The PDK used here is ASAP7 with modified .lib files: the timing, capacitance and power values were changed, while the .lef, .gds and wire RC files are unchanged. All results below are for the modified .lib, and differ from what the original PDK gives.

$ cat src/rtl/stopwatch_pkg.sv
// Shared types and constants for the stopwatch BCD digit chain.
// mod_of extracts the modulus of one digit from a packed nibble vector.
package stopwatch_pkg;

   typedef logic [3:0] bcd_digit_t;

   localparam int SW_MAX_DIGITS = 8;

   // MM:SS ordering, digit 0 in the low nibble: sec units, sec tens, min units, min tens.
   localparam logic [15:0] SW_MMSS_MODS = {4'd6, 4'd10, 4'd6, 4'd10};

   function automatic bcd_digit_t mod_of(input logic [4*SW_MAX_DIGITS-1:0] mods, input int i);
      return mods[4*i +: 4];
   endfunction

endpackage

$ cat src/rtl/bcd_mod_digit.sv
// Single BCD digit counter with a configurable modulus.
// The step input already includes the chain carry/borrow and the count tick.
module bcd_mod_digit
   import stopwatch_pkg::*;
#(
   parameter int MOD = 10
) (
   input  logic       clk,
   input  logic       reset,
   input  logic       step,
   input  logic       up_dn,
   input  logic       clr,
   input  logic       load,
   input  logic [3:0] load_d,
   output logic [3:0] q,
   output logic       at_max,
   output logic       at_zero
);

   localparam bcd_digit_t MAX_V = bcd_digit_t'(MOD - 1);

   bcd_digit_t r_q;
   bcd_digit_t w_next;

   assign at_max  = (r_q == MAX_V);
   assign at_zero = (r_q == 4'd0);
   assign q       = r_q;

   always_comb begin
      w_next = r_q;
      if (clr) begin
         w_next = '0;
      end else if (load) begin
         // Out-of-range load values collapse to zero rather than being clamped.
         w_next = (load_d <= MAX_V) ? load_d : '0;
      end else if (step) begin
         if (up_dn) begin
            w_next = at_max ? '0 : r_q + 4'd1;
         end else begin
            w_next = at_zero ? MAX_V : r_q - 4'd1;
         end
      end
   end

   always_ff @(posedge clk or posedge reset) begin
      if (reset) begin
         r_q <= '0;
      end else begin
         r_q <= w_next;
      end
   end

endmodule

$ cat src/rtl/stopwatch_bcd_chain.sv
// Cascade of per-modulus BCD digits with direction, clear, load, lap hold and wrap pulse.
// Carry and borrow are combinational prefix-ANDs, so every digit updates on the same edge.
module stopwatch_bcd_chain
   import stopwatch_pkg::*;
#(
   parameter int                        NUM_DIGITS = 4,
   parameter logic [4*NUM_DIGITS-1:0]   DIGIT_MODS = SW_MMSS_MODS
) (
   input  logic                      clk,
   input  logic                      reset,
   input  logic                      en,
   input  logic                      clr,
   input  logic                      up_dn,
   input  logic                      load,
   input  logic [4*NUM_DIGITS-1:0]   load_val,
   input  logic                      lap,
   output logic [4*NUM_DIGITS-1:0]   digits,
   output logic [4*NUM_DIGITS-1:0]   disp,
   output logic                      holding,
   output logic                      wrap
);

   localparam int W = 4 * NUM_DIGITS;

   logic [NUM_DIGITS:0]   w_carry;
   logic [NUM_DIGITS:0]   w_borrow;
   logic [NUM_DIGITS-1:0] w_at_max;
   logic [NUM_DIGITS-1:0] w_at_zero;
   logic [NUM_DIGITS-1:0] w_step;
   logic [W-1:0]          w_digits;
   logic                  w_wrap_next;
   logic                  w_lap_set;

   logic [W-1:0]          r_lap_q;
   logic                  r_lap_pend;
   logic                  r_holding;
   logic                  r_wrap;

   assign w_carry[0]  = 1'b1;
   assign w_borrow[0] = 1'b1;

   genvar gi;
   generate
      for (gi = 0; gi < NUM_DIGITS; gi++) begin : g_digit
         localparam int MOD_I = int'(mod_of((4*SW_MAX_DIGITS)'(DIGIT_MODS), gi));

         assign w_carry[gi+1]  = w_carry[gi]  & w_at_max[gi];
         assign w_borrow[gi+1] = w_borrow[gi] & w_at_zero[gi];
         assign w_step[gi]     = en & (up_dn ? w_carry[gi] : w_borrow[gi]);

         bcd_mod_digit #(
            .MOD (MOD_I)
         ) u_digit (
            .clk     (clk),
            .reset   (reset),
            .step    (w_step[gi]),
            .up_dn   (up_dn),
            .clr     (clr),
            .load    (load),
            .load_d  (load_val[4*gi +: 4]),
            .q       (w_digits[4*gi +: 4]),
            .at_max  (w_at_max[gi]),
            .at_zero (w_at_zero[gi])
         );
      end
   endgenerate

   // A full carry/borrow out of the top digit is exactly the whole-chain wrap.
   assign w_wrap_next = en & ~clr & ~load &
                        (up_dn ? w_carry[NUM_DIGITS] : w_borrow[NUM_DIGITS]);
   assign w_lap_set   = lap & ~r_holding & ~clr;

   always_ff @(posedge clk or posedge reset) begin
      if (reset) begin
         r_wrap     <= 1'b0;
         r_holding  <= 1'b0;
         r_lap_pend <= 1'b0;
         r_lap_q    <= '0;
      end else begin
         r_wrap     <= w_wrap_next;
         r_lap_pend <= w_lap_set;
         if (clr) begin
            r_holding <= 1'b0;
         end else if (lap) begin
            r_holding <= ~r_holding;
         end
         // The snapshot is taken one edge late: during the pending cycle the live
         // digits already hold the post-edge value, and disp shows them directly.
         if (r_lap_pend) begin
            r_lap_q <= w_digits;
         end
      end
   end

   assign digits  = w_digits;
   assign disp    = (r_holding & ~r_lap_pend) ? r_lap_q : w_digits;
   assign holding = r_holding;
   assign wrap    = r_wrap;

endmodule

$ cat config.mk
export PLATFORM = asap7
export DESIGN_NAME = stopwatch_bcd_chain
export DESIGN_NICKNAME = d
export VERILOG_FILES = /design/src/rtl/stopwatch_pkg.sv /design/src/rtl/bcd_mod_digit.sv /design/src/rtl/stopwatch_bcd_chain.sv
export SDC_FILE = /design/constraint.sdc
export NUM_CORES = 1
export LEC_CHECK = 0
export ABC_CLOCK_PERIOD_IN_PS = 280
export BUFFER_PORTS_ARGS = -buffer_cell BUFx2_ASAP7_75t_R
export CORE_AREA = 1 1 11.3 12.6
export CORNER = TC
export DETAILED_ROUTE_END_ITERATION = 6
export DIE_AREA = 0 0 12.3 13.6
export GPL_TIMING_DRIVEN = 0
export MAX_ROUTING_LAYER = M5
export PLACE_DENSITY = 0.62
export SYNTH_ARGS = -nofsm -noshare
export SYNTH_HDL_FRONTEND = slang
export SYNTH_SLANG_ARGS = --single-unit
export TC_NLDM_LIB_FILES = /design/modified/asap7sc7p5t_AO_RVT_TT_nldm_211120.lib /design/modified/asap7sc7p5t_INVBUF_RVT_TT_nldm_220122.lib /design/modified/asap7sc7p5t_OA_RVT_TT_nldm_211120.lib /design/modified/asap7sc7p5t_SIMPLE_RVT_TT_nldm_211120.lib /design/modified/asap7sc7p5t_SEQ_RVT_TT_nldm_220123.lib
export TNS_END_PERCENT = 30
$ cat constraint.sdc
# times in ps, capacitances in fF
create_clock -name clk -period 280 [get_ports clk]
set_clock_uncertainty 20 [all_clocks]
set_input_delay 56 -clock clk [delete_from_list [all_inputs] [get_ports clk]]
set_output_delay 56 -clock clk [all_outputs]
set_load 1 [all_outputs]
$ cat asap7_excerpts/config.mk
# Excerpt of asap7/config.mk
# The design's config.mk overrides what is set with ?=.
export DONT_USE_CELLS          = *x1p*_ASAP7* *xp*_ASAP7*
export DONT_USE_CELLS          += SDF* ICG*
export MIN_ROUTING_LAYER       ?= M2
export MIN_CLK_ROUTING_LAYER   ?= M4
export MAX_ROUTING_LAYER       ?= M7
$ cat asap7_excerpts/tech.lef
# Excerpt of asap7/lef/asap7_tech_1x_201209.lef
LAYER M1
  TYPE ROUTING ;
  DIRECTION VERTICAL ;
  PITCH 0.036 ;
  WIDTH 0.018 ;
END M1
LAYER M2
  TYPE ROUTING ;
  DIRECTION HORIZONTAL ;
  WIDTH 0.018 ;
  PITCH 0.045 0.036 ;
END M2
LAYER M3
  TYPE ROUTING ;
  DIRECTION VERTICAL ;
  PITCH 0.036 ;
  WIDTH 0.018 ;
END M3
LAYER M4
  TYPE ROUTING ;
  DIRECTION HORIZONTAL ;
  PITCH 0.048 ;
  WIDTH 0.024 ;
END M4
LAYER M5
  TYPE ROUTING ;
  DIRECTION VERTICAL ;
  PITCH 0.048 ;
  WIDTH 0.024 ;
END M5
LAYER M6
  TYPE ROUTING ;
  DIRECTION HORIZONTAL ;
  PITCH 0.064 ;
  WIDTH 0.032 ;
END M6
LAYER M7
  TYPE ROUTING ;
  DIRECTION VERTICAL ;
  PITCH 0.064 ;
  WIDTH 0.032 ;
  TYPE ROUTING ;
  DIRECTION VERTICAL ;
END M7
# Excerpt of asap7/lef/asap7sc7p5t_28_R_1x_220121a.lef
SITE asap7sc7p5t
  CLASS CORE ;
  SIZE 0.054 BY 0.270 ;
END asap7sc7p5t
$ cat asap7_excerpts/setRC.tcl
# Excerpt of asap7/setRC.tcl
# Resistance in kohm and capacitance in fF, per um of wire. Final timing uses extracted values instead.
set_layer_rc -layer M2 -resistance 4.62311E-02 -capacitance 1.84542E-01
set_layer_rc -layer M3 -resistance 3.63251E-02 -capacitance 1.53955E-01
set_layer_rc -layer M4 -resistance 2.03083E-02 -capacitance 1.89434E-01
set_layer_rc -layer M5 -resistance 1.93005E-02 -capacitance 1.71593E-01
set_layer_rc -layer M6 -resistance 1.18619E-02 -capacitance 1.76146E-01
set_layer_rc -layer M7 -resistance 1.25311E-02 -capacitance 1.47030E-01
set_wire_rc -signal -resistance 3.23151E-02 -capacitance 1.73323E-01
set_wire_rc -clock -resistance 5.13971E-02 -capacitance 1.44549E-01
$ cat asap7_excerpts/modified/cells.lib
/* modified .lib: these are not the original PDK's values */
/* Excerpt of the modified library that the flow read. It holds, for a selection of cell families,
   the type with the most total area after synthesis of the first run. Some cells of the worst setup
   path after layout of the first run are included. Some of that path's arcs have their delay table,
   with only the index points near the path's slews and loads. Of an arc's conditions, only those
   that set its delay on the path are kept. The other tables are samples, cut to their first index
   points. All files have the units and conditions of the first. Other cells, attributes and tables
   are omitted. */
/* /design/modified/asap7sc7p5t_AO_RVT_TT_nldm_211120.lib (modified) */
library (asap7sc7p5t_AO_RVT_TT_nldm_211120) {
  delay_model : table_lookup;
  capacitive_load_unit (1,ff);
  leakage_power_unit : "1pW";
  time_unit : "1ps";
  voltage_unit : "1V";
  nom_voltage : 0.7;
  lu_table_template (delay_template_7x7_x1) {
    variable_1 : input_net_transition;
    variable_2 : total_output_net_capacitance;
  }
  power_lut_template (power_template_7x7_x1) {
    variable_1 : input_transition_time;
    variable_2 : total_output_net_capacitance;
  }
  cell (AOI21x1_ASAP7_75t_R) {
    area : 0.11664;
    leakage_power () {
      value : 82.5234;
    }
    pin (Y) {
      direction : output;
      function : "(!A1 * !B) + (!A2 * !B)";
      timing () {
        related_pin : "B";
        timing_sense : negative_unate;
        timing_type : combinational;
        when : "(A1 * !A2)";
        cell_fall (delay_template_7x7_x1) {
          index_1 ("5, 10, 20");
          index_2 ("0.72, 1.44, 2.88");
          values ( \
            "5.02785, 6.46116, 9.22017", \
            "6.33161, 7.76021, 10.5939", \
            "8.22837, 10.1232, 13.1601" \
          );
        }
      }
      internal_power () {
        related_pin : "B";
        when : "(!A1 * !A2)";
        rise_power (power_template_7x7_x1) {
          index_1 ("5, 10");
          index_2 ("0.36, 0.72, 1.44");
          values ( \
            "0.281559, 0.28594, 0.291286", \
            "0.275182, 0.280631, 0.285561" \
          );
        }
      }
    }
    pin (A1) {
      direction : input;
      capacitance : 0.923392;
      rise_capacitance : 0.912029;
      fall_capacitance : 0.923392;
    }
    pin (A2) {
      direction : input;
      capacitance : 0.79953;
      rise_capacitance : 0.79953;
      fall_capacitance : 0.798846;
    }
    pin (B) {
      direction : input;
      capacitance : 0.941527;
      rise_capacitance : 0.941527;
      fall_capacitance : 0.939892;
    }
  }
}
/* /design/modified/asap7sc7p5t_INVBUF_RVT_TT_nldm_220122.lib (modified) */
library (asap7sc7p5t_INVBUF_RVT_TT_nldm_211120) {
  lu_table_template (delay_template_7x7_x1) {
    variable_1 : input_net_transition;
    variable_2 : total_output_net_capacitance;
  }
  cell (BUFx2_ASAP7_75t_R) {
    area : 0.0729;
    leakage_power () {
      value : 65.4845;
    }
    pin (Y) {
      direction : output;
      function : "A";
    }
    pin (A) {
      direction : input;
      capacitance : 0.496879;
      rise_capacitance : 0.496879;
      fall_capacitance : 0.496834;
    }
  }
  cell (BUFx3_ASAP7_75t_R) {
    area : 0.08748;
    pin (Y) {
      direction : output;
      function : "A";
      timing () {
        related_pin : "A";
        timing_sense : positive_unate;
        timing_type : combinational;
        cell_fall (delay_template_7x7_x1) {
          index_1 ("5, 10, 20");
          index_2 ("1.44, 2.88");
          values ( \
            "13.9772, 15.848", \
            "15.3996, 17.2758", \
            "18.4989, 20.3586" \
          );
        }
      }
    }
    pin (A) {
      direction : input;
      capacitance : 0.585519;
      rise_capacitance : 0.585519;
      fall_capacitance : 0.585496;
    }
  }
  cell (BUFx6f_ASAP7_75t_R) {
    area : 0.1458;
    pin (Y) {
      direction : output;
      function : "A";
      timing () {
        related_pin : "A";
        timing_sense : positive_unate;
        timing_type : combinational;
        cell_rise (delay_template_7x7_x1) {
          index_1 ("10, 20, 40");
          index_2 ("5.76, 11.52");
          values ( \
            "15.8226, 19.3998", \
            "18.591, 22.1534", \
            "22.8402, 26.4417" \
          );
        }
      }
    }
    pin (A) {
      direction : input;
      capacitance : 1.11867;
      rise_capacitance : 1.11757;
      fall_capacitance : 1.11867;
    }
  }
  cell (INVx1_ASAP7_75t_R) {
    area : 0.04374;
    leakage_power () {
      value : 24.5562;
    }
    pin (Y) {
      direction : output;
      function : "!A";
    }
    pin (A) {
      direction : input;
      capacitance : 0.533138;
      rise_capacitance : 0.533138;
      fall_capacitance : 0.532896;
    }
  }
  cell (INVx3_ASAP7_75t_R) {
    area : 0.0729;
    pin (Y) {
      direction : output;
      function : "!A";
      timing () {
        related_pin : "A";
        timing_sense : negative_unate;
        timing_type : combinational;
        cell_rise (delay_template_7x7_x1) {
          index_1 ("20, 40, 80");
          index_2 ("2.88, 5.76");
          values ( \
            "14.2529, 19.3127", \
            "19.3032, 26.221", \
            "26.0994, 35.6062" \
          );
        }
      }
    }
    pin (A) {
      direction : input;
      capacitance : 1.5195;
      rise_capacitance : 1.51854;
      fall_capacitance : 1.5195;
    }
  }
}
/* /design/modified/asap7sc7p5t_OA_RVT_TT_nldm_211120.lib (modified) */
library (asap7sc7p5t_OA_RVT_TT_nldm_211120) {
  lu_table_template (delay_template_7x7_x1) {
    variable_1 : input_net_transition;
    variable_2 : total_output_net_capacitance;
  }
  power_lut_template (power_template_7x7_x1) {
    variable_1 : input_transition_time;
    variable_2 : total_output_net_capacitance;
  }
  cell (OA21x2_ASAP7_75t_R) {
    area : 0.10206;
    leakage_power () {
      value : 104.915;
    }
    pin (Y) {
      direction : output;
      function : "(A1 * B) + (A2 * B)";
      timing () {
        related_pin : "A1";
        timing_sense : positive_unate;
        timing_type : combinational;
        cell_rise (delay_template_7x7_x1) {
          index_1 ("5, 10, 20");
          index_2 ("1.44, 2.88, 5.76");
          values ( \
            "18.7211, 21.9943, 27.6755", \
            "20.0709, 23.3419, 29.0161", \
            "23.009, 26.2303, 31.9145" \
          );
        }
      }
      internal_power () {
        related_pin : "B";
        when : "(!A1 * A2)";
        rise_power (power_template_7x7_x1) {
          index_1 ("5, 10");
          index_2 ("1.44, 2.88");
          values ( \
            "0.151036, 0.158335", \
            "0.147816, 0.154895" \
          );
        }
      }
    }
    pin (A1) {
      direction : input;
      capacitance : 0.477028;
      rise_capacitance : 0.470545;
      fall_capacitance : 0.477028;
    }
    pin (A2) {
      direction : input;
      capacitance : 0.503006;
      rise_capacitance : 0.502175;
      fall_capacitance : 0.503006;
    }
    pin (B) {
      direction : input;
      capacitance : 0.492482;
      rise_capacitance : 0.492482;
      fall_capacitance : 0.485995;
    }
  }
}
/* /design/modified/asap7sc7p5t_SIMPLE_RVT_TT_nldm_211120.lib (modified) */
library (asap7sc7p5t_SIMPLE_RVT_TT_nldm_211120) {
  lu_table_template (delay_template_7x7_x1) {
    variable_1 : input_net_transition;
    variable_2 : total_output_net_capacitance;
  }
  cell (AND3x1_ASAP7_75t_R) {
    area : 0.08748;
    leakage_power () {
      value : 45.342;
    }
    pin (Y) {
      direction : output;
      function : "(A * B * C)";
      timing () {
        related_pin : "B";
        timing_sense : positive_unate;
        timing_type : combinational;
        cell_rise (delay_template_7x7_x1) {
          index_1 ("5, 10, 20");
          index_2 ("0.72, 1.44, 2.88");
          values ( \
            "23.4164, 27.2402, 33.8369", \
            "24.5821, 28.396, 34.9776", \
            "26.8891, 30.6812, 37.2536" \
          );
        }
      }
    }
    pin (A) {
      direction : input;
      capacitance : 0.55437;
      rise_capacitance : 0.553756;
      fall_capacitance : 0.55437;
    }
    pin (B) {
      direction : input;
      capacitance : 0.519834;
      rise_capacitance : 0.519834;
      fall_capacitance : 0.508635;
    }
    pin (C) {
      direction : input;
      capacitance : 0.519153;
      rise_capacitance : 0.519153;
      fall_capacitance : 0.50692;
    }
  }
  cell (NAND2x1_ASAP7_75t_R) {
    area : 0.08748;
    leakage_power () {
      value : 42.8807;
    }
    pin (Y) {
      direction : output;
      function : "(!A) + (!B)";
      timing () {
        related_pin : "A";
        timing_sense : negative_unate;
        timing_type : combinational;
        cell_rise (delay_template_7x7_x1) {
          index_1 ("5, 10, 20");
          index_2 ("0.72, 1.44");
          values ( \
            "12.1412, 15.6093", \
            "14.1482, 17.7302", \
            "18.4283, 21.9428" \
          );
        }
      }
    }
    pin (A) {
      direction : input;
      capacitance : 0.831754;
      rise_capacitance : 0.831754;
      fall_capacitance : 0.801336;
    }
    pin (B) {
      direction : input;
      capacitance : 0.831878;
      rise_capacitance : 0.830628;
      fall_capacitance : 0.831878;
    }
  }
  cell (NOR2x1_ASAP7_75t_R) {
    area : 0.08748;
    leakage_power () {
      value : 44.3139;
    }
    pin (Y) {
      direction : output;
      function : "(!A * !B)";
      timing () {
        related_pin : "A";
        timing_sense : negative_unate;
        timing_type : combinational;
        cell_rise (delay_template_7x7_x1) {
          index_1 ("5, 10");
          index_2 ("0.72, 1.44, 2.88");
          values ( \
            "11.7751, 15.3347, 22.3472", \
            "13.6828, 17.2705, 24.3194" \
          );
        }
      }
    }
    pin (A) {
      direction : input;
      capacitance : 0.821115;
      rise_capacitance : 0.790269;
      fall_capacitance : 0.821115;
    }
    pin (B) {
      direction : input;
      capacitance : 0.834088;
      rise_capacitance : 0.834088;
      fall_capacitance : 0.832062;
    }
  }
  cell (OR3x1_ASAP7_75t_R) {
    area : 0.08748;
    leakage_power () {
      value : 69.1505;
    }
    pin (Y) {
      direction : output;
      function : "(A) + (B) + (C)";
      timing () {
        related_pin : "A";
        timing_sense : positive_unate;
        timing_type : combinational;
        cell_rise (delay_template_7x7_x1) {
          index_1 ("5, 10");
          index_2 ("0.72, 1.44, 2.88");
          values ( \
            "13.4377, 16.5286, 22.4025", \
            "15.1302, 18.2152, 24.0984" \
          );
        }
      }
    }
    pin (A) {
      direction : input;
      capacitance : 0.490952;
      rise_capacitance : 0.490952;
      fall_capacitance : 0.489212;
    }
    pin (B) {
      direction : input;
      capacitance : 0.459041;
      rise_capacitance : 0.449647;
      fall_capacitance : 0.459041;
    }
    pin (C) {
      direction : input;
      capacitance : 0.459279;
      rise_capacitance : 0.449008;
      fall_capacitance : 0.459279;
    }
  }
  cell (TIEHIx1_ASAP7_75t_R) {
    area : 0.04374;
    leakage_power () {
      value : 0.648856;
    }
    pin (H) {
      direction : output;
      function : "1";
    }
  }
  cell (XNOR2x2_ASAP7_75t_R) {
    area : 0.16038;
    leakage_power () {
      value : 85.1533;
    }
    pin (Y) {
      direction : output;
      function : "(A * B) + (!A * !B)";
      timing () {
        related_pin : "A";
        timing_sense : positive_unate;
        timing_type : combinational;
        when : "B";
        cell_rise (delay_template_7x7_x1) {
          index_1 ("5, 10, 20");
          index_2 ("1.44, 2.88, 5.76");
          values ( \
            "20.3331, 23.7646, 29.6576", \
            "21.4052, 24.8363, 30.7304", \
            "23.4927, 26.9123, 32.7846" \
          );
        }
      }
    }
    pin (A) {
      direction : input;
      capacitance : 0.836483;
      rise_capacitance : 0.832818;
      fall_capacitance : 0.836483;
    }
    pin (B) {
      direction : input;
      capacitance : 0.808699;
      rise_capacitance : 0.808699;
      fall_capacitance : 0.718762;
    }
  }
}
/* /design/modified/asap7sc7p5t_SEQ_RVT_TT_nldm_220123.lib (modified) */
library (asap7sc7p5t_SEQ_RVT_TT_nldm_220123) {
  lu_table_template (delay_template_7x7) {
    variable_1 : input_net_transition;
    variable_2 : total_output_net_capacitance;
  }
  power_lut_template (passive_power_template_7x1) {
    variable_1 : input_transition_time;
  }
  cell (DFFASRHQNx1_ASAP7_75t_R) {
    area : 0.37908;
    leakage_power () {
      value : 170.247;
    }
    pin (QN) {
      direction : output;
      function : "IQN";
      timing () {
        related_pin : "CLK";
        timing_sense : non_unate;
        timing_type : rising_edge;
        cell_fall (delay_template_7x7) {
          index_1 ("10, 20, 40");
          index_2 ("1.44, 2.88");
          values ( \
            "64.6465, 74.461", \
            "68.2743, 78.0907", \
            "74.3925, 84.2118" \
          );
        }
      }
    }
    pin (CLK) {
      direction : input;
      capacitance : 0.430496;
      rise_capacitance : 0.430496;
      fall_capacitance : 0.428819;
      internal_power () {
        when : "(!D * !RESETN * !SETN * !QN)";
        rise_power (passive_power_template_7x1) {
          index_1 ("5, 10, 20");
          values ( \
            "0.261674, 0.258826, 0.254043" \
          );
        }
      }
    }
    pin (D) {
      direction : input;
      capacitance : 0.522361;
      rise_capacitance : 0.522361;
      fall_capacitance : 0.519642;
    }
    pin (RESETN) {
      direction : input;
      capacitance : 0.688005;
      rise_capacitance : 0.688005;
      fall_capacitance : 0.685711;
    }
    pin (SETN) {
      direction : input;
      capacitance : 1.00389;
      rise_capacitance : 1.00183;
      fall_capacitance : 1.00389;
    }
    ff (IQN,IQNN) {
      clear : "!SETN";
      clocked_on : "CLK";
      next_state : "!D";
      preset : "!RESETN";
    }
  }
}
The following results are with the modified .lib, not the original.
-- Word level (Yosys, flattened, before mapping)
Index checks and enable logic that the tools add are counted.
- register bits after elaboration: 35
- word-level logic and storage cells: 87
- $add $sub $neg: 8
- order comparisons: 4
- equality and inequality tests: 4
- mux-type cells: 35
- bitwise operators: 19
- reductions and logical operators: 9
- operator list (cell ; number):
    4-bit 2-to-1 mux ; 28
    4-bit by 1-bit adder with 4-bit output, second input constant ; 4
    4-bit zero test ; 4
    16-bit 2-to-1 mux ; 1
    4-bit by 1-bit subtractor with 4-bit output, second input constant ; 4
    1-bit AND ; 15
    3-bit nonzero test ; 4
    4-bit by 3-bit == test with 1-bit output, second input constant ; 2
    4-bit == test, second input constant ; 2
    4-bit by 3-bit less-or-equal comparator with 1-bit output, second input constant ; 2
    4-bit less-or-equal comparator, second input constant ; 2
    1-bit 2-to-1 mux ; 6
    1-bit inverter ; 4
    2-bit nonzero test ; 1

-- Longest topological paths before layout
Gate-level depths: netlist of the first run.
- word-level depth: 8
- gate-level depth with buffers: 7

-- Hierarchy
A second synthesis of the first run with hierarchy kept.
- cells, all modules: 329
- area, all modules: 40.766 um^2
- by module, submodules not included (module ; times used ; cells each ; area an instance (um^2) ; seq. area each (um^2)):
    stopwatch_bcd_chain ; 1 ; 129 ; 16.330 ; 7.203
    bcd_mod_digit at g_digit[0].u_digit ... ; 2 ; 52 ; 6.503 ; 1.516
    bcd_mod_digit at g_digit[1].u_digit ... ; 2 ; 48 ; 5.715 ; 1.516

-- Worst setup path before layout of the first run
OpenSTA, ideal clock, no wires.
- path type: flip-flop to flip-flop
- from: register g_digit[0].u_digit.r_q[2]
- to: register g_digit[2].u_digit.r_q[2]
- setup time: 24.0 ps
- arrival time: 235.2 ps
- required time: 236.0 ps
- slack: 0.7 ps
- stages on the path, launching flop included: 8
- path buffers: 1
- clock period less this slack: 279.3 ps
- path through: DFFASRHQNx1 BUFx6f AND4x1 AND4x1 OA211x2 NOR2x2 OR4x1 OAI21x1
- longest elaborated chain between the ends: 5
- RTL lines (element ; RTL line ; RTL):
    start, declared ; bcd_mod_digit.sv:22 ; bcd_digit_t r_q;
    start signal, assigned ; bcd_mod_digit.sv:49 ; r_q <= w_next;
    4-bit == test or 4-bit zero test (tied branches) ; bcd_mod_digit.sv:25, bcd_mod_digit.sv:26 ;
    1-bit AND, on equally long branches ; stopwatch_bcd_chain.sv:47, stopwatch_bcd_chain.sv:48 ;
    1-bit 2-to-1 mux (*) ; stopwatch_bcd_chain.sv:49 ; assign w_step[gi] = en & (up_dn ? w_carry[gi] : w_borrow[gi]);
    1-bit AND (*) ; stopwatch_bcd_chain.sv:49 ;
    3-bit nonzero test (no source line) (*) ; - ;
    end signal, assigned ; bcd_mod_digit.sv:49 ;
    end, declared ; bcd_mod_digit.sv:22 ;
Every way passes the cells marked *; elsewhere a longest branch is shown, timed or not.
A chain may end at the register's enable or synchronous reset.

-- Final worst setup path of the first run
- from: register r_holding, in the netlist holding
- to: output port disp[4]
- longest elaborated chain between the ends: 2
- RTL lines (element ; RTL line ; RTL):
    start, declared ; stopwatch_bcd_chain.sv:36 ; logic r_holding;
    start signal, assigned ; stopwatch_bcd_chain.sv:85 ; r_holding <= ~r_holding;
    1-bit AND ; stopwatch_bcd_chain.sv:96 ; assign disp = (r_holding & ~r_lap_pend) ? r_lap_q : w_digits;
    16-bit 2-to-1 mux ; stopwatch_bcd_chain.sv:96 ;
    end, declared ; stopwatch_bcd_chain.sv:18 ; output logic [4*NUM_DIGITS-1:0] disp,
No other way between the ends.

-- Use of the excerpt's cells after synthesis of the first run
- cells by type (library cell ; number ; area (um^2)):
    DFFASRHQNx1 ; 35 ; 13.268
    OA21x2 ; 28 ; 2.858
    AOI21x1 ; 22 ; 2.566
    AND3x1 ; 28 ; 2.449
    NAND2x1 ; 25 ; 2.187
    BUFx2 ; 21 ; 1.531
    OR3x1 ; 12 ; 1.050
    INVx1 ; 23 ; 1.006
    NOR2x1 ; 11 ; 0.962
    XNOR2x2 ; 4 ; 0.642
    BUFx6f ; 3 ; 0.437
    BUFx3 ; 1 ; 0.087
    TIEHIx1 ; 1 ; 0.044
    types not in the excerpt (22) ; 103 ; 10.848
    total ; 317 ; 39.935

-- Cell delays on the worst setup path of the routed design of the first run
Extracted parasitics: loads include the wires, and delays are computed at the effective capacitance, not at the whole load.
- path type: flip-flop to output port
- launch clock arrival: 45.6 ps
- arcs (library cell ; pins ; edges ; input wire delay (ps) ; slew at the input (ps) ; load capacitance (fF) ; arc delay (ps)):
    DFFASRHQNx1 ; CLK->QN ; rise->fall ; 0.0 ; 17.9 ; 2.34 ; 73.5
    INVx3 ; A->Y ; fall->rise ; 0.3 ; 37.7 ; 4.85 ; 23.1
    BUFx6f ; A->Y ; rise->rise ; 0.6 ; 28.1 ; 7.90 ; 21.3
    AND3x1 ; B->Y ; rise->rise ; 1.1 ; 14.5 ; 1.35 ; 28.9
    AOI21x1 ; B->Y ; rise->fall ; 0.2 ; 18.9 ; 0.90 ; 8.5
    BUFx3 ; A->Y ; fall->fall ; 0.1 ; 9.7 ; 1.10 ; 14.8
- arrival time: 218.1 ps
- required time: 204.0 ps
- slack: -14.1 ps

The following results are with the modified .lib, not the original.
==> results of run 1 <==
-- layout make-up --
type                            instances  area [sq um]  area share
Buffer                                 28          2.64      0.0519
Clock buffer                            8         0.860      0.0169
Inverter                               28          1.36      0.0267
Multi-Input combinational cell        225          23.0       0.453
Timing Repair Buffer                   71          5.69       0.112
Tie cell                               35          1.53      0.0301
Tap cell                               84          2.45      0.0482
Sequential cell                        35          13.3       0.261
-- kinds of logic after synthesis --
kind of cell | share of synthesized area
AND/OR/NAND/NOR | 0.280
AO/OA/AOI/OAI | 0.270
XOR/XNOR | 0.0241
buffers and inverters | 0.0927
flip-flops | 0.332
other | 0.00110
-- critical path: stages (launching register included) --
cell         delay (ps)
DFFASRHQNx1          74
INVx3                23
BUFx6f               21
AND3x1               29
AOI21x1               8
BUFx3                15
-- power breakdown --
group	internal [mW]	switching (mW)
Combinational	0.109	0.0954
Clock	0.0570	0.0479
Sequential	0.139	0.0129
Total	0.305	0.156
-- per-layer routing --
layer	global-route usage	vias up	routed length, um
M3	0.160	210	516
M1	-	1302	-
M2	0.166	1855	388
M5	0.0270	0	43
M6	-	0	0
M7	-	-	0
M4	0.0159	37	69
-- flip-flops by register name, summed over array words and instances (netlist names) --
name and cells:
r_lap_pend 1, r_lap_q 16, wrap 1, holding 1
g_digit.u_digit.q 16
-- synth_stat cells (2+ instances only) --
cell type / n / share of area
DFFASRHQNx1: 35 / 0.33
AND3x1: 28 / 0.061
OA21x2: 28 / 0.072
NAND2x1: 25 / 0.055
INVx1: 23 / 0.025
AOI21x1: 22 / 0.064
BUFx2: 21 / 0.038
AO21x1: 18 / 0.039
AND2x2: 14 / 0.031
OR3x1: 12 / 0.026
AND4x1: 11 / 0.028
NOR2x1: 11 / 0.024
OR4x1: 9 / 0.023
OA211x2: 8 / 0.023
AO32x1: 7 / 0.020
OAI21x1: 6 / 0.018
INVx2: 5 / 0.0073
AO22x1: 4 / 0.013
OR2x2: 4 / 0.0088
XNOR2x2: 4 / 0.016
BUFx4f: 3 / 0.0088
BUFx6f: 3 / 0.011
AND5x1: 2 / 0.0058
AOI211x1: 2 / 0.0088
XOR2x2: 2 / 0.0080
-- repair_timing --
action,4_1_cts,5_1_grt
setup buffers,5,11
endpoints found under the setup margin,23,19
gates resized for setup,19,5
pin swaps,2,2
gates cloned,0,0
hold buffers,0,0
-- worst min path at each step --
| stage | cells past startpoint | slack (ps) | end |
|---|---|---|---|
| 6_report | 2 | 2 | r_lap_pend$_DFF_PP0_ |
| 3_3_place_gp | 2 | 50 | r_lap_q[10]$_DFFE_PP0P_ |
| 3_5_place_dp | 2 | 51 | r_lap_q[10]$_DFFE_PP0P_ |
| 4_1_cts | 2 | 2 | r_lap_pend$_DFF_PP0_ |
| 2_1_floorplan | 1 | 38 | r_lap_pend$_DFF_PP0_ |
| 5_1_grt | 2 | 2 | r_lap_pend$_DFF_PP0_ |
-- metrics by stage --
stage / power, mW / hold slack, ps
floorplan: 0.298 / 38.4
global placement: 0.342 / 50.5
detailed placement: 0.345 / 50.9
CTS: 0.457 / 2.44
global route: 0.479 / 2.07
finish: 0.461 / 1.52
==> results.cfg, run 1 <==
[setup_path]
cp_max_fo = 10
cp-start-kind = flip-flop
r2r_cells = 7
r2r-end = g_digit[2].u_digit.q[2]$_DFFE_PP0P_
crit_path_end = disp[4]
cp.required_ps = 204
crit_path_start = holding$_DFFE_PP0P_
r2r_start = g_digit[0].u_digit.q[2]$_DFFE_PP0P_
critPathKind = reg2out
crit_arrival_ps = 218
end_kind = output pin
regToRegSetupSlack_ps = -11

[drt]
viasPerCell = 6.62
wl_um = 1020
wl_per_cell_um = 1.98
firstDrtPassIters = 4
antenna_left = 0
vias = 3404
drc = 0
drt-initial-drc-count = 98

[global_routing]
grt_first_pass_wirelength_um = 1590
grt.overflow.total = 0
grt_use_total = 0.0990
grt_max_degree = 15
grt_pass1_vias = 3249

[timing]
max_freq_ghz = 3.40
rsz0062_at_grt = yes
min_period_ps = 294
setup_viol = 19
min_period_over_period = 1.05
final_hold_viol_count = 0
tns_ps = -202
maxSlewViolCount = 0
worst_slew_pin_slew_ps = 91.9
relSlewSlack = 0.713
finalWorstSetupSlack_ps = -14.1

[placement]
place_inst = 490
dp_hpwl_um = 773
post-place-ws_ps = -48.7
io_buffers = 53
dpl_cell_area_sq_um = 48.0
place_congestion = 0.600

[pwr]
leakagePower_nw = 21.2
power_density_nw_per_um2 = 9070
ir_worst_vdd_mv = 2.79

[final_layout]
post-route-cell-area_sq_um = 50.8
layout_common_cells = BUFx2 (65), DFFASRHQNx1 (35), TIEHIx1 (35)
antenna-diode-count = 0
final_common_cell = BUFx2
fillers = 649
final_cells = 514
syn_to_final_growth_pct = 27.3
fin_nets = 452
fin_util = 0.437
layout-drive-gt1-share = 0.421

[clock_tree]
path_clk_slew_ps = 18
htree_num_levels = 2
cts_root_buf = BUFx4
cts_tree = built
cts_max_path_buffers = 2
clock_latency_ps = 46
cts_made_buffers = 5
cts.sinks = 35

[job]
drv_cap = 0

[synth]
synth_ff_type = DFFASRHQNx1
synthArstFlopShare = 1.00
syn_avg_cell_area_sq_um = 0.126
netlist_area_sq_um = 39.9
seq_area_frac_synth = 0.332
yosys_warnings = 1
ys_seq_elements = 35
syn_inst = 317
synth_cell_types = 35

[floorplanning]
num_rows = 42
die_y_um = 13.6
dieArea_sq_um = 167
ioPinCount = 57
initial_core_util = 0.343
core_region_area_sq_um = 116
die_w_um = 12.3

[run_status]
status = finished, violations left
violations = negative setup slack

[min_path]
hp-class = in2async
(Power assumes the default switching activity.)
==> run 2, diff against run 1 <==
--- a/config.mk
+++ b/config.mk
@@ -7,15 +7,17 @@
 export LEC_CHECK = 0
 export ABC_CLOCK_PERIOD_IN_PS = 280
 export BUFFER_PORTS_ARGS = -buffer_cell BUFx2_ASAP7_75t_R
-export CORE_AREA = 1 1 11.3 12.6
+export CORE_AREA = 1 1 11.4 12.7
 export CORNER = TC
 export DETAILED_ROUTE_END_ITERATION = 6
-export DIE_AREA = 0 0 12.3 13.6
+export DIE_AREA = 0 0 12.4 13.7
 export GPL_TIMING_DRIVEN = 0
 export MAX_ROUTING_LAYER = M5
 export PLACE_DENSITY = 0.62
 export SYNTH_ARGS = -nofsm -noshare
 export SYNTH_HDL_FRONTEND = slang
+export SYNTH_HIERARCHICAL = 1
+export SYNTH_MINIMUM_KEEP_SIZE = 0
 export SYNTH_SLANG_ARGS = --single-unit
 export TC_NLDM_LIB_FILES = /design/modified/asap7sc7p5t_AO_RVT_TT_nldm_211120.lib /design/modified/asap7sc7p5t_INVBUF_RVT_TT_nldm_220122.lib /design/modified/asap7sc7p5t_OA_RVT_TT_nldm_211120.lib /design/modified/asap7sc7p5t_SIMPLE_RVT_TT_nldm_211120.lib /design/modified/asap7sc7p5t_SEQ_RVT_TT_nldm_220123.lib
 export TNS_END_PERCENT = 30
The following results are with the modified .lib, not the original.
==> results.cfg, run 2 <==
[placement]
dp_hpwl_um = 681
place_congestion = 0.578
post-place-ws_ps = -70.5
place_inst = 501
io_buffers = 56
dpl_cell_area_sq_um = 48.7

[setup_path]
cp_max_fo = 7
cp.required_ps = 289
critPathKind = reg2reg
crit_arrival_ps = 325
cp-start-kind = flip-flop
end_kind = flip-flop

[synth]
yosys-top-cells-area = DFFASRHQNx1 (33%), AO21x1 (7.9%), OA21x2 (6.5%)
seq_area_frac_synth = 0.325
syn_inst = 329
synthArstFlopShare = 1.00
synth_cell_types = 37
synth.top_cell.area_share = 0.325
synthDominantAreaCellType = DFFASRHQNx1
yosys_warnings = 36
synthTopCellsByCount = INVx1 (49), AO21x1 (37), DFFASRHQNx1 (35)
ys_seq_elements = 35
syn_avg_cell_area_sq_um = 0.124
netlist_area_sq_um = 40.8
synth.most_common_cell = INVx1
synth_ff_type = DFFASRHQNx1

[timing]
tns_ps = -480
setup_viol = 28
min_period_ps = 316
relSlewSlack = 0.462
final_hold_viol_count = 0
max_freq_ghz = 3.17
worst_slew_pin_slew_ps = 172
maxSlewViolCount = 0
finalWorstSetupSlack_ps = -35.7
rsz0062_at_grt = yes
min_period_over_period = 1.13

[run_status]
status = finished, violations left
violations = negative setup slack

[final_layout]
seq_area_sq_um = 13.3
antenna-diode-count = 0
fin_nets = 465
final_cells = 529
layout-drive-gt1-share = 0.424
layout_common_cells = BUFx2 (54), INVx1 (47), AO21x1 (37)
multiInputGateArea_sq_um = 22.0
final_common_cell = BUFx2
fin_util = 0.428
syn_to_final_growth_pct = 26.5
post-route-cell-area_sq_um = 51.6
fillers = 642

[drt]
viasPerCell = 6.16
drc = 0
firstDrtPassIters = 3
wl_m3_um = 451
wl_um = 892
dr_wl_m4_um = 74
antenna_left = 0
drt-initial-drc-count = 64
wl_per_cell_um = 1.69
m2_length_um = 338
vias = 3261

[global_routing]
top_usage_layer = M2
grt_use_m3 = 0.136
grt.overflow.total = 0
grt_use_total = 0.0865
grt_first_pass_wirelength_um = 1480
grt_max_degree = 28
globalRoutem2Util = 0.151
grt_util_m4 = 0.0177
grt_pass1_vias = 3150

[floorplanning]
ioPinCount = 57
dieArea_sq_um = 170
die_w_um = 12.4
initial_core_util = 0.339
num_rows = 43
core_region_area_sq_um = 120
die_y_um = 13.7

[clock_tree]
cts_root_buf = BUFx4
htree_num_levels = 2
cts.sinks = 35
cts_tree = built
clock_latency_ps = 45
path_clk_slew_ps = 17
cts_max_path_buffers = 2
cts_made_buffers = 5

[job]
drv_cap = 0

[pwr]
leakagePower_nw = 22.6
ir_worst_vdd_mv = 3.82
power_density_nw_per_um2 = 7870

[min_path]
hp-class = in2reg
[run 2: cell type report]
class,instances,area share
inverters,64,0.0650
repair buffers,78,0.123
plain buffers,13,0.0331
flip-flops and latches,35,0.257
multi-input cells,210,0.427
well taps,86,0.0486
tie cells,35,0.0297
clock buffers,8,0.0167
[run 2: power breakdown]
group,total [mW],switching [mW],leakage [nW],internal [mW]
clock network,0.102,0.0447,0.499,0.0570
logic,0.163,0.0714,18.7,0.0912
registers,0.142,0.0126,3.36,0.129
[run 2: stage by stage]
step | total power, mW | hold WS, ps
after CTS | 0.407 | 5.07
after floorplan | 0.256 | 22.2
after detailed placement | 0.294 | 48.4
after global placement | 0.292 | 48.0
final | 0.406 | 6.20
after global routing | 0.424 | 3.73
[run 2: cell families after synthesis]
kind of cell	synth area share
compound gates	0.197
xor+xnor	0.0597
buf+inv	0.131
flops	0.325
other cells	0.00536
simple gates	0.281
[run 2: path summary, 6_finish.rpt]
kind,from,end,slack [ps],cells past startpoint
setup / recovery,g_digit[2].u_digit/q[0]$_DFFE_PP0P_,g_digit[3].u_digit/q[1]$_DFFE_PP0P_,-36,9
hold / removal,lap,r_lap_pend$_DFF_PP0_,6,2
setup reg to reg,g_digit[2].u_digit/q[0]$_DFFE_PP0P_,g_digit[3].u_digit/q[1]$_DFFE_PP0P_,-36,9
hold reg to reg,r_lap_q[12]$_DFFE_PP0P_,r_lap_q[12]$_DFFE_PP0P_,50,2
max in group asynchronous,reset,r_lap_q[1]$_DFFE_PP0P_,158,3
min in group asynchronous,reset,g_digit[1].u_digit/q[1]$_DFFE_PP0P_,11,3
[run 2: layer usage]
metal	up-vias	share of wire
M7	-	0
M6	0	0
M5	0	0.030
M4	30	0.083
M3	169	0.51
M2	1761	0.38
M1	1301	-
[run 2: critical path: stages, from the launching register on]
cell,delay [ps]
DFFASRHQNx1,65
BUFx12,27
INVx8,9
AND4x2,36
AND4x1,35
OA21x2,24
BUFx6f,15
AND4x1,30
OA21x2,20
OA21x2,17
[run 2: what timing repair did]
item | 4_1_cts | 5_1_grt
setup endpoints to repair | 29 | 28
hold endpoints to repair | 16 | 0
cloned | 1 | 0
pin swaps | 14 | 4
hold buffers | 1 | 0
setup buffers | 15 | 5
resized for setup | 18 | 1
==> run 3, diff against run 2 <==
--- a/config.mk
+++ b/config.mk
@@ -5,7 +5,7 @@
 export SDC_FILE = /design/constraint.sdc
 export NUM_CORES = 1
 export LEC_CHECK = 0
-export ABC_CLOCK_PERIOD_IN_PS = 280
+export ABC_CLOCK_PERIOD_IN_PS = 400
 export BUFFER_PORTS_ARGS = -buffer_cell BUFx2_ASAP7_75t_R
 export CORE_AREA = 1 1 11.4 12.7
 export CORNER = TC
@@ -13,7 +13,7 @@
 export DIE_AREA = 0 0 12.4 13.7
 export GPL_TIMING_DRIVEN = 0
 export MAX_ROUTING_LAYER = M5
-export PLACE_DENSITY = 0.62
+export PLACE_DENSITY = 0.6
 export SYNTH_ARGS = -nofsm -noshare
 export SYNTH_HDL_FRONTEND = slang
 export SYNTH_HIERARCHICAL = 1
==> constraint.sdc (replaced) <==
# times in ps, capacitances in fF
create_clock -name clk -period 400 [get_ports clk]
set_clock_uncertainty 20 [all_clocks]
set_input_delay 80 -clock clk [delete_from_list [all_inputs] [get_ports clk]]
set_output_delay 80 -clock clk [all_outputs]
set_load 1 [all_outputs]
The following results are with the modified .lib, not the original.
==> results.cfg, run 3 (synthesis results as in run 2) <==
[run_status]
status = finished, final reports clean

[setup_path]
cp_max_fo = 7
cpPeakStageDelay_ps = 88
crit_arrival_ps = 366
crit_path_frequent_cell = AND4x1
cp_slowest_cell = DFFASRHQNx1
cp.required_ps = 410
critPathKind = reg2reg
end_kind = flip-flop
path_cells = INVx3 -> AND4x2 -> AND4x1 -> OA21x2 -> AND4x1 -> XNOR2x1 -> OA211x2 -> BUFx6f
cp-start-kind = flip-flop

[final_layout]
layout_common_cells = BUFx2 (59), INVx1 (49), AO21x1 (37)
layout-drive-gt1-share = 0.392
seq_area_sq_um = 13.3
syn_to_final_growth_pct = 22.4
multiInputGateArea_sq_um = 21.9
final_common_cell = BUFx2
fillers = 628
fin_nets = 445
antenna-diode-count = 0

[timing]
finalWorstSetupSlack_ps = 44.3
tns_ps = 0
final_hold_viol_count = 0
relSlewSlack = 0.472
min_period_ps = 356
max_freq_ghz = 2.81
maxSlewViolCount = 0
setup_viol = 0
min_period_over_period = 0.889
worst_slew_pin_slew_ps = 169
rsz0062_at_grt = no

[placement]
dp_hpwl_um = 674
io_buffers = 56
post-place-ws_ps = 45.4
place_congestion = 0.569

[drt]
drc = 0
drt-initial-drc-count = 47
wl_per_cell_um = 1.69
wl_m3_um = 410
highest_layer = M5
m2_length_um = 357
viasPerCell = 6.20
dr_wl_m4_um = 60
firstDrtPassIters = 3
antenna_left = 0
vias = 3157
wl_um = 860

[clock_tree]
cts_max_path_buffers = 2
cts_tree = built
clock_latency_ps = 46
htree_num_levels = 2
cts.sinks = 35
cts_setup_buffers = 0
cts_resized = 0
cts_made_buffers = 5
hold_buffers = 0
cts_root_buf = BUFx4
path_clk_slew_ps = 20

[floorplanning]
num_rows = 43
die_y_um = 13.7
initial_core_util = 0.339
die_w_um = 12.4
core_region_area_sq_um = 120
ioPinCount = 57
dieArea_sq_um = 170

[job]
drv_cap = 0

[global_routing]
grt.overflow.total = 0
grt_max_degree = 28
grt_use_total = 0.0823
grt_first_pass_wirelength_um = 1420
grt_pass1_vias = 2990

[min_path]
hp-class = in2async

[pwr]
leakagePower_nw = 21.0
power_density_nw_per_um2 = 5700
ir_worst_vdd_mv = 3.28
run 3: cell types whose count changed in the layout (fill, tap and decap cells not counted), moves of 2 or more:
cell,change
BUFx3,-24
BUFx2,+5
BUFx12,-2
BUFx12f,+2
BUFx6f,-2
INVx1,+2
run 3: routing by layer:
layer,vias up,GRT usage
M1,1261,-
M2,1720,0.151
M3,145,0.121
M4,31,0.0162
M5,0,0.0218
M6,0,-
M7,-,-
run 3: power by group:
group          total, mW  internal (mW)  switching, mW
Combinational      0.102         0.0556         0.0467
Clock             0.0822         0.0447         0.0375
Sequential         0.100         0.0901        0.00995
Total              0.285          0.190         0.0942
run 3: metrics by stage:
stage | hold slack [ps] | cell area, sq um | utilization | instances | power, mW
2_1_floorplan | 46.2 | 42.1 | - | 359 | 0.179
3_3_place_gp | 50.2 | 48.7 | 0.404 | 501 | 0.204
3_5_place_dp | 50.6 | 48.7 | 0.404 | 501 | 0.205
4_1_cts | 17.3 | 49.9 | 0.414 | 509 | 0.287
5_1_grt | 17.6 | 49.9 | 0.414 | 509 | 0.297
6_report | 17.3 | 49.9 | 0.414 | 509 | 0.285
run 3: path summary, 6_finish.rpt:
| check | start | cells past startpoint | end | slack, ps |
|---|---|---|---|---|
| min in group clk | lap | 2 | r_lap_pend$_DFF_PP0_ | 27 |
| max in group asynchronous | reset | 2 | r_lap_q[3]$_DFFE_PP0P_ | 271 |
| setup reg to reg | g_digit[0].u_digit/q[3]$_DFFE_PP0P_ | 8 | g_digit[3].u_digit/q[3]$_DFFE_PP0P_ | 44 |
| hold / removal | reset | 2 | g_digit[2].u_digit/q[3]$_DFFE_PP0P_ | 17 |
| hold reg to reg | r_lap_q[13]$_DFFE_PP0P_ | 2 | r_lap_q[13]$_DFFE_PP0P_ | 50 |
| setup / recovery | g_digit[0].u_digit/q[3]$_DFFE_PP0P_ | 8 | g_digit[3].u_digit/q[3]$_DFFE_PP0P_ | 44 |
run 3: layout make-up:
cell class | instances | share of cell area
inverter | 64 | 0.0663
tap | 86 | 0.0503
clock inverter | 2 | 0.00789
clock buffer | 6 | 0.0167
tie | 35 | 0.0307
sequential | 35 | 0.266
buffer | 15 | 0.0406
timing repair buffer | 56 | 0.0818
multi-input combinational | 210 | 0.440
run 3: worst max-delay path: cells and delay by family (launching register included):
family | cells | cell delay (ps)
flops | 1 | 88
compound gates | 2 | 55
buf+inv | 2 | 39
xor+xnor | 1 | 21
simple gates | 3 | 115
